<file path="src/rtl/trace_player.sv">
// trace_player: replays a stored trace of timestamped input events into a
// monitor's input_N / new_input_N ports, honouring ready backpressure.
// Optional feature macro: TRACE_PLAYER_LOOP_EN adds a 'loop' input that
// restarts the trace after the last event instead of finishing.
//
// state  | meaning
// IDLE   | waiting for start; event memory may be written
// WAIT   | counting down the idle cycles before event idx, then waiting for ready
// FIRE   | strobing event idx onto the monitor ports for one cycle
// FIN    | one-cycle done pulse, then back to IDLE (or next pass when looping)
module trace_player #(
   parameter int NUM_IN  = 1,
   parameter int DATA_W  = 64,
   parameter int DELAY_W = 32,
   parameter int DEPTH   = 16,
   parameter int ADDR_W  = $clog2(DEPTH)
) (
   input  logic                     clk,
   input  logic                     rst,
   input  logic                     en,
   input  logic                     wr_en,
   input  logic [ADDR_W-1:0]        wr_addr,
   input  logic [DELAY_W-1:0]       wr_delay,
   input  logic [NUM_IN-1:0]        wr_mask,
   input  logic [NUM_IN*DATA_W-1:0] wr_data,
   output logic                     wr_err,
   input  logic                     start,
   input  logic [ADDR_W:0]          num_events,
   input  logic                     ready,
`ifdef TRACE_PLAYER_LOOP_EN
   input  logic                     loop,
`endif
   output logic [NUM_IN*DATA_W-1:0] input_data,
   output logic [NUM_IN-1:0]        new_input,
   output logic                     busy,
   output logic                     done,
   output logic [15:0]              stall_cnt
);

   typedef enum logic [1:0] {S_IDLE, S_WAIT, S_FIRE, S_FIN} state_t;

   localparam logic [ADDR_W:0] DEPTH_L = DEPTH[ADDR_W:0];

   logic [DELAY_W-1:0]       mem_delay [DEPTH];
   logic [NUM_IN-1:0]        mem_mask  [DEPTH];
   logic [NUM_IN*DATA_W-1:0] mem_data  [DEPTH];

   state_t                   state_q, state_d;
   logic [ADDR_W-1:0]        idx_q, idx_d;
   logic [DELAY_W-1:0]       cnt_q, cnt_d;
   logic [ADDR_W:0]          num_q, num_d;
   logic [15:0]              stall_q, stall_d;
   logic [NUM_IN-1:0]        new_input_q, new_input_d;
   logic [NUM_IN*DATA_W-1:0] input_data_q, input_data_d;
   logic                     busy_q, busy_d;
   logic                     done_q, done_d;
   logic                     wr_err_q, wr_err_d;

   logic                     addr_ok;
   logic                     wr_ok;
   logic                     out_en;
   logic                     is_last;
   logic [ADDR_W-1:0]        idx_nxt;
   logic [ADDR_W:0]          num_clamped;
   logic [DELAY_W-1:0]       rd0_delay;
   logic [NUM_IN*DATA_W-1:0] fire_data;

   // Out-of-range addresses only exist when DEPTH is not a power of two.
   generate
      if ((2 ** ADDR_W) == DEPTH) begin : g_addr_full
         assign addr_ok = 1'b1;
      end else begin : g_addr_part
         assign addr_ok = (int'(wr_addr) < DEPTH);
      end
   endgenerate

   // Loader writes are only honoured while playback is not running.
   assign wr_ok       = en & wr_en & ~busy & addr_ok;
   assign idx_nxt     = idx_q + ADDR_W'(1);
   assign is_last     = ({1'b0, idx_q} == (num_q - (ADDR_W+1)'(1)));
   assign num_clamped = (num_events > DEPTH_L) ? DEPTH_L : num_events;
   // A write to entry 0 in the same cycle as start must be seen by the start.
   assign rd0_delay   = (wr_ok && (wr_addr == '0)) ? wr_delay : mem_delay[0];

   // Strobes and pulses vanish at once under reset or a disabled clock enable.
   assign out_en     = en & ~rst;
   assign new_input  = new_input_q & {NUM_IN{out_en}};
   assign input_data = out_en ? input_data_q : '0;
   assign done       = done_q & out_en;
   assign wr_err     = wr_err_q & out_en;
   assign stall_cnt  = stall_q;
`ifdef TRACE_PLAYER_LOOP_EN
   assign busy       = busy_q | ((state_q == S_FIN) & loop);
`else
   assign busy       = busy_q;
`endif

   // Event memory: not reset, so a trace survives rst.
   always_ff @(posedge clk) begin
      if (wr_ok) begin
         mem_delay[wr_addr] <= wr_delay;
         mem_mask[wr_addr]  <= wr_mask;
         mem_data[wr_addr]  <= wr_data;
      end
   end

   // Channel values of the current event with unflagged channels zeroed.
   always_comb begin
      fire_data = '0;
      for (int i = 0; i < NUM_IN; i++) begin
         if (mem_mask[idx_q][i]) begin
            fire_data[i*DATA_W +: DATA_W] = mem_data[idx_q][i*DATA_W +: DATA_W];
         end
      end
   end

   // Next-state and registered-output logic of the playback sequencer.
   always_comb begin
      state_d      = state_q;
      idx_d        = idx_q;
      cnt_d        = cnt_q;
      num_d        = num_q;
      stall_d      = stall_q;
      busy_d       = busy_q;
      new_input_d  = '0;
      input_data_d = '0;
      done_d       = 1'b0;
      wr_err_d     = wr_en & ~(~busy & addr_ok);
      case (state_q)
         S_IDLE: begin
            busy_d = 1'b0;
            if (start) begin
               stall_d = '0;
               if (num_clamped == '0) begin
                  state_d = S_FIN;
                  done_d  = 1'b1;
               end else begin
                  idx_d   = '0;
                  cnt_d   = rd0_delay;
                  num_d   = num_clamped;
                  busy_d  = 1'b1;
                  state_d = S_WAIT;
               end
            end
         end
         S_WAIT: begin
            if (cnt_q != '0) begin
               cnt_d = cnt_q - DELAY_W'(1);
            end else if (ready) begin
               new_input_d  = mem_mask[idx_q];
               input_data_d = fire_data;
               state_d      = S_FIRE;
            end else if (stall_q != 16'hFFFF) begin
               stall_d = stall_q + 16'd1;
            end
         end
         S_FIRE: begin
            if (is_last) begin
               done_d  = 1'b1;
               busy_d  = 1'b0;
               state_d = S_FIN;
            end else begin
               idx_d   = idx_nxt;
               cnt_d   = mem_delay[idx_nxt];
               state_d = S_WAIT;
            end
         end
         default: begin
`ifdef TRACE_PLAYER_LOOP_EN
            if (loop) begin
               idx_d   = '0;
               cnt_d   = rd0_delay;
               busy_d  = 1'b1;
               state_d = S_WAIT;
            end else begin
               busy_d  = 1'b0;
               state_d = S_IDLE;
            end
`else
            busy_d  = 1'b0;
            state_d = S_IDLE;
`endif
         end
      endcase
   end

   // Sequencer registers: synchronous reset, frozen while en is low.
   always_ff @(posedge clk) begin
      if (rst) begin
         state_q      <= S_IDLE;
         idx_q        <= '0;
         cnt_q        <= '0;
         num_q        <= '0;
         stall_q      <= '0;
         busy_q       <= 1'b0;
         new_input_q  <= '0;
         input_data_q <= '0;
         done_q       <= 1'b0;
         wr_err_q     <= 1'b0;
      end else if (en) begin
         state_q      <= state_d;
         idx_q        <= idx_d;
         cnt_q        <= cnt_d;
         num_q        <= num_d;
         stall_q      <= stall_d;
         busy_q       <= busy_d;
         new_input_q  <= new_input_d;
         input_data_q <= input_data_d;
         done_q       <= done_d;
         wr_err_q     <= wr_err_d;
      end
   end

endmodule

</file>
<file path="config.mk">
export PLATFORM = asap7
export DESIGN_NAME = trace_player
export DESIGN_NICKNAME = d
export VERILOG_FILES = /design/src/rtl/trace_player.sv
export SDC_FILE = /design/constraint.sdc
export NUM_CORES = 2
export LEC_CHECK = 0
export BUFFER_PORTS_ARGS = -buffer_cell BUFx4_ASAP7_75t_R
export CORE_MARGIN = 0.75
export CORE_UTILIZATION = 45
export CORNER = TC
export CTS_CLUSTER_SIZE = 28
export DETAILED_ROUTE_END_ITERATION = 10
export PLACE_DENSITY = 0.74
export REMOVE_ABC_BUFFERS = 1
export SYNTH_ARGS = -nofsm -noshare
export SYNTH_HDL_FRONTEND = slang
export SYNTH_SLANG_ARGS = --single-unit
</file>
<file path="constraint.sdc">
# times in ps, capacitances in fF
create_clock -name clk -period 735 [get_ports clk]
set_clock_uncertainty 5 [all_clocks]
set_input_delay 183.75 -clock clk [delete_from_list [all_inputs] [get_ports clk]]
set_output_delay 183.75 -clock clk [all_outputs]
set_load 0.5 [all_outputs]
</file>
==> results.md <==
* Hold buffer count at CTS at 0
* Yosys reg bits at 1,683
* Top post-synthesis cells by area: DFFHQNx1 (44%), AO21x1 (17%), NOR2x1 (13%), BUFx2 (5.1%), OA21x2 (4.1%)
* DRC at 0
* Synthesis warning total at 1
* Ant diodes at 0
* Worst path cell trace: BUFx4 -> NAND2x1 -> BUFx6f -> NOR2x1 -> BUFx4
* Via density at 8.56
* Crit-path slowest cell: NAND2x1
* TritonCTS clock tree: built
* Worst Hold Class: reg2reg
* Leak Pwr at 1000 nW
* DP HPWL at 15,000 um
* Worst-path clk slew at 16 ps
* Global Route Usage Sum at 11.5%
* Die area at 0.00262 sq mm
* Part of the Yosys area used for sequential elements at 44.2%
* Ratio of cells with drive above 1 in the final layout at 21.7%
* FFs w/ async S/R, synth at 0%
* Vias in the first global route at 66,337
* Avg Inst Size Synth at 0.130 sq um
* Cell mode on critical path: BUFx4
* Grt ovf at 0
* Syn Inst Count at 8,538
* Period minus WS final at 599 ps
* Peak Freq at 1.67 GHz
* Setup crit start kind: primary input
* MaxCap Viol Count at 0
* Pwr per Cell Area at 7570 mW/mm^2
* Final Core Density at 47.3%
* Hold Path Origin: stall_cnt[6]$_SDFFE_PP0P_
* Relative slew margins at 4.48%
* Drt pass-1 iters at 4
* H-tree levels at 3
* Final WS setup at 136 ps
* Antenna-violating nets left at 0
* RSZ-0062 raised after global routing: false
* Post_cts resized at 0
* M4 routed WL at 3100 um
* RePlAce Congestion at 0.565
* Horiz. Die Dim at 51.2 um
* Clk sink count at 1,683
* Max incr delay on CP at 57 ps
* Max Slew Vio Count at 0
* Via count at 74,567
* Core outline area at 0.00245 sq mm
* WS Path Type: in2out
* TritonCTS Buffers at 90
* Final number of setup-violating endpoints at 0
* Yosys top cell area share at 44.2%
* Crit path from: en
* Die H at 51.2 um
* Synth Flop Type: DFFHQNx1
* Buffers on Ports at 195
* Worst-Margin Slew at 306 ps
* Clk buf depth at 3
* Initial Util at 45.3%
* # IOs at 196
* Status: finished, final reports clean
* # Post-CTS Setup Buffers at 0
* Flop-to-flop setup slack at 165 ps
* Drt wl/cell at 2.95 um
* Pre-CTS WS at 119 ps
* Cell Rows at 183
* Nets at 8,300
* Largest net degree at the start of global routing at 180
* Top Layer Used: M7
* Placed Area at 0.00110 sq mm
* First-pass GRT wire length at 38,400 um
* Worst VDD drop at 3.52 mV
* Cell area after layout at 0.00116 sq mm
* Critical Path End Type: output pin
* Cell Area, Synth at 0.00111 sq mm
* Area Growth Syn to Fin at 4.39%
* Synth unique cells at 43
* CP required at 546 ps
* Length of routed wiring on M2 at 9890 um
* Post-synth top area cell: DFFHQNx1
* Crit Path Max Fanout at 23
* Clock Latency Late Sink at 106 ps
* Final Hold Viols at 0
* Number of DRC markers in iteration 0 at 2,186
* Final wirelength at 25,700 um
* Root Driver: BUFx16f
* Critical Path AT at 410 ps
* M3 wire length at 12,300 um
* Fin crit share at 81.5%
[cells in the final DEF (no fill, tap or decap), types with 138 or more instances in the layout]
cell	instances
BUFx4	195
AO21x1	2099
OA211x2	190
NOR2x1	1690
NAND2x1	138
DFFHQNx1	1677
OAI21x1	292
AND2x2	497
OA21x2	451
INVx1	140
[Yosys cell counts (66+ instances only)]
cell type	instances
AO21x1	2099
NOR2x1	1690
DFFHQNx1	1683
BUFx2	772
AND2x2	497
OA21x2	451
OAI21x1	292
OA211x2	190
INVx1	145
NAND2x1	138
AND3x1	125
OR3x1	66
[critical path: cells and delay by family]
kind          cells  cell delay, ps
buf+inv           3             105
simple gates      2              79
[routing by layer]
metal | vias up | global-route usage [%]
M7 | - | 0
M6 | 2 | 0
M5 | 2 | 1.51
M4 | 353 | 2.75
M3 | 4639 | 23.2
M2 | 41403 | 28.3
M1 | 28168 | -
[worst paths after layout]
| path | end | cells past startpoint |
|---|---|---|
| max | input_data[22] | 5 |
| min | stall_cnt[6]$_SDFFE_PP0P_ | 1 |
| min reg2reg | stall_cnt[6]$_SDFFE_PP0P_ | 1 |
| max reg2reg | input_data_q[23]$_SDFFE_PP0P_ | 8 |
[cells by family after synthesis]
logic type | count (synthesis) | share of synthesized area (%)
flip-flops | 1683 | 44.2
AND/OR/NAND/NOR | 2611 | 20.7
AO/OA/AOI/OAI | 3274 | 28.9
XOR/XNOR | 20 | 0.290
buffers and inverters | 950 | 5.94
[metrics by stage]
| stage | TNS (ps) | power, mW | hold WS (ps) | instances |
|---|---|---|---|---|
| 5_1_grt | 0 | 8.99 | 63.7 | 8715 |
| 4_1_cts | 0 | 8.78 | 61.9 | 8711 |
| 6_report | 0 | 8.78 | 62.3 | 8715 |
| 3_5_place_dp | 0 | 6.34 | 61.2 | 8550 |
| 3_3_place_gp | 0 | 6.31 | 60.4 | 8550 |
| 2_1_floorplan | -640591 | 6.18 | 54.2 | 7734 |
[state kept, by name, summed over array words and instances (netlist names), 2 cells and up, named ones only]
signal and flops:
input_data_q 64, mem_delay 512, idx_q 4, mem_mask 16, mem_data 1024, num_q 5
stall_cnt 16, cnt_q 32, state_q 2
[power breakdown]
| part | switching (mW) | leakage, nW | internal (mW) |
|---|---|---|---|
| Clock | 1.00 | 82.3 | 1.50 |
| Combinational | 0.726 | 535 | 1.25 |
| Sequential | 0.482 | 384 | 3.83 |
[area by class of cell]
type | instances | area [sq um]
Fill cell | 11025 | 1290
Inverter | 146 | 6.65
Clock buffer | 144 | 49.0
Sequential cell | 1683 | 491
Timing Repair Buffer | 362 | 41.2
Tap cell | 458 | 13.4
Multi-Input combinational cell | 5905 | 555
Clock inverter | 17 | 4.51
(Power assumes the default switching activity.)
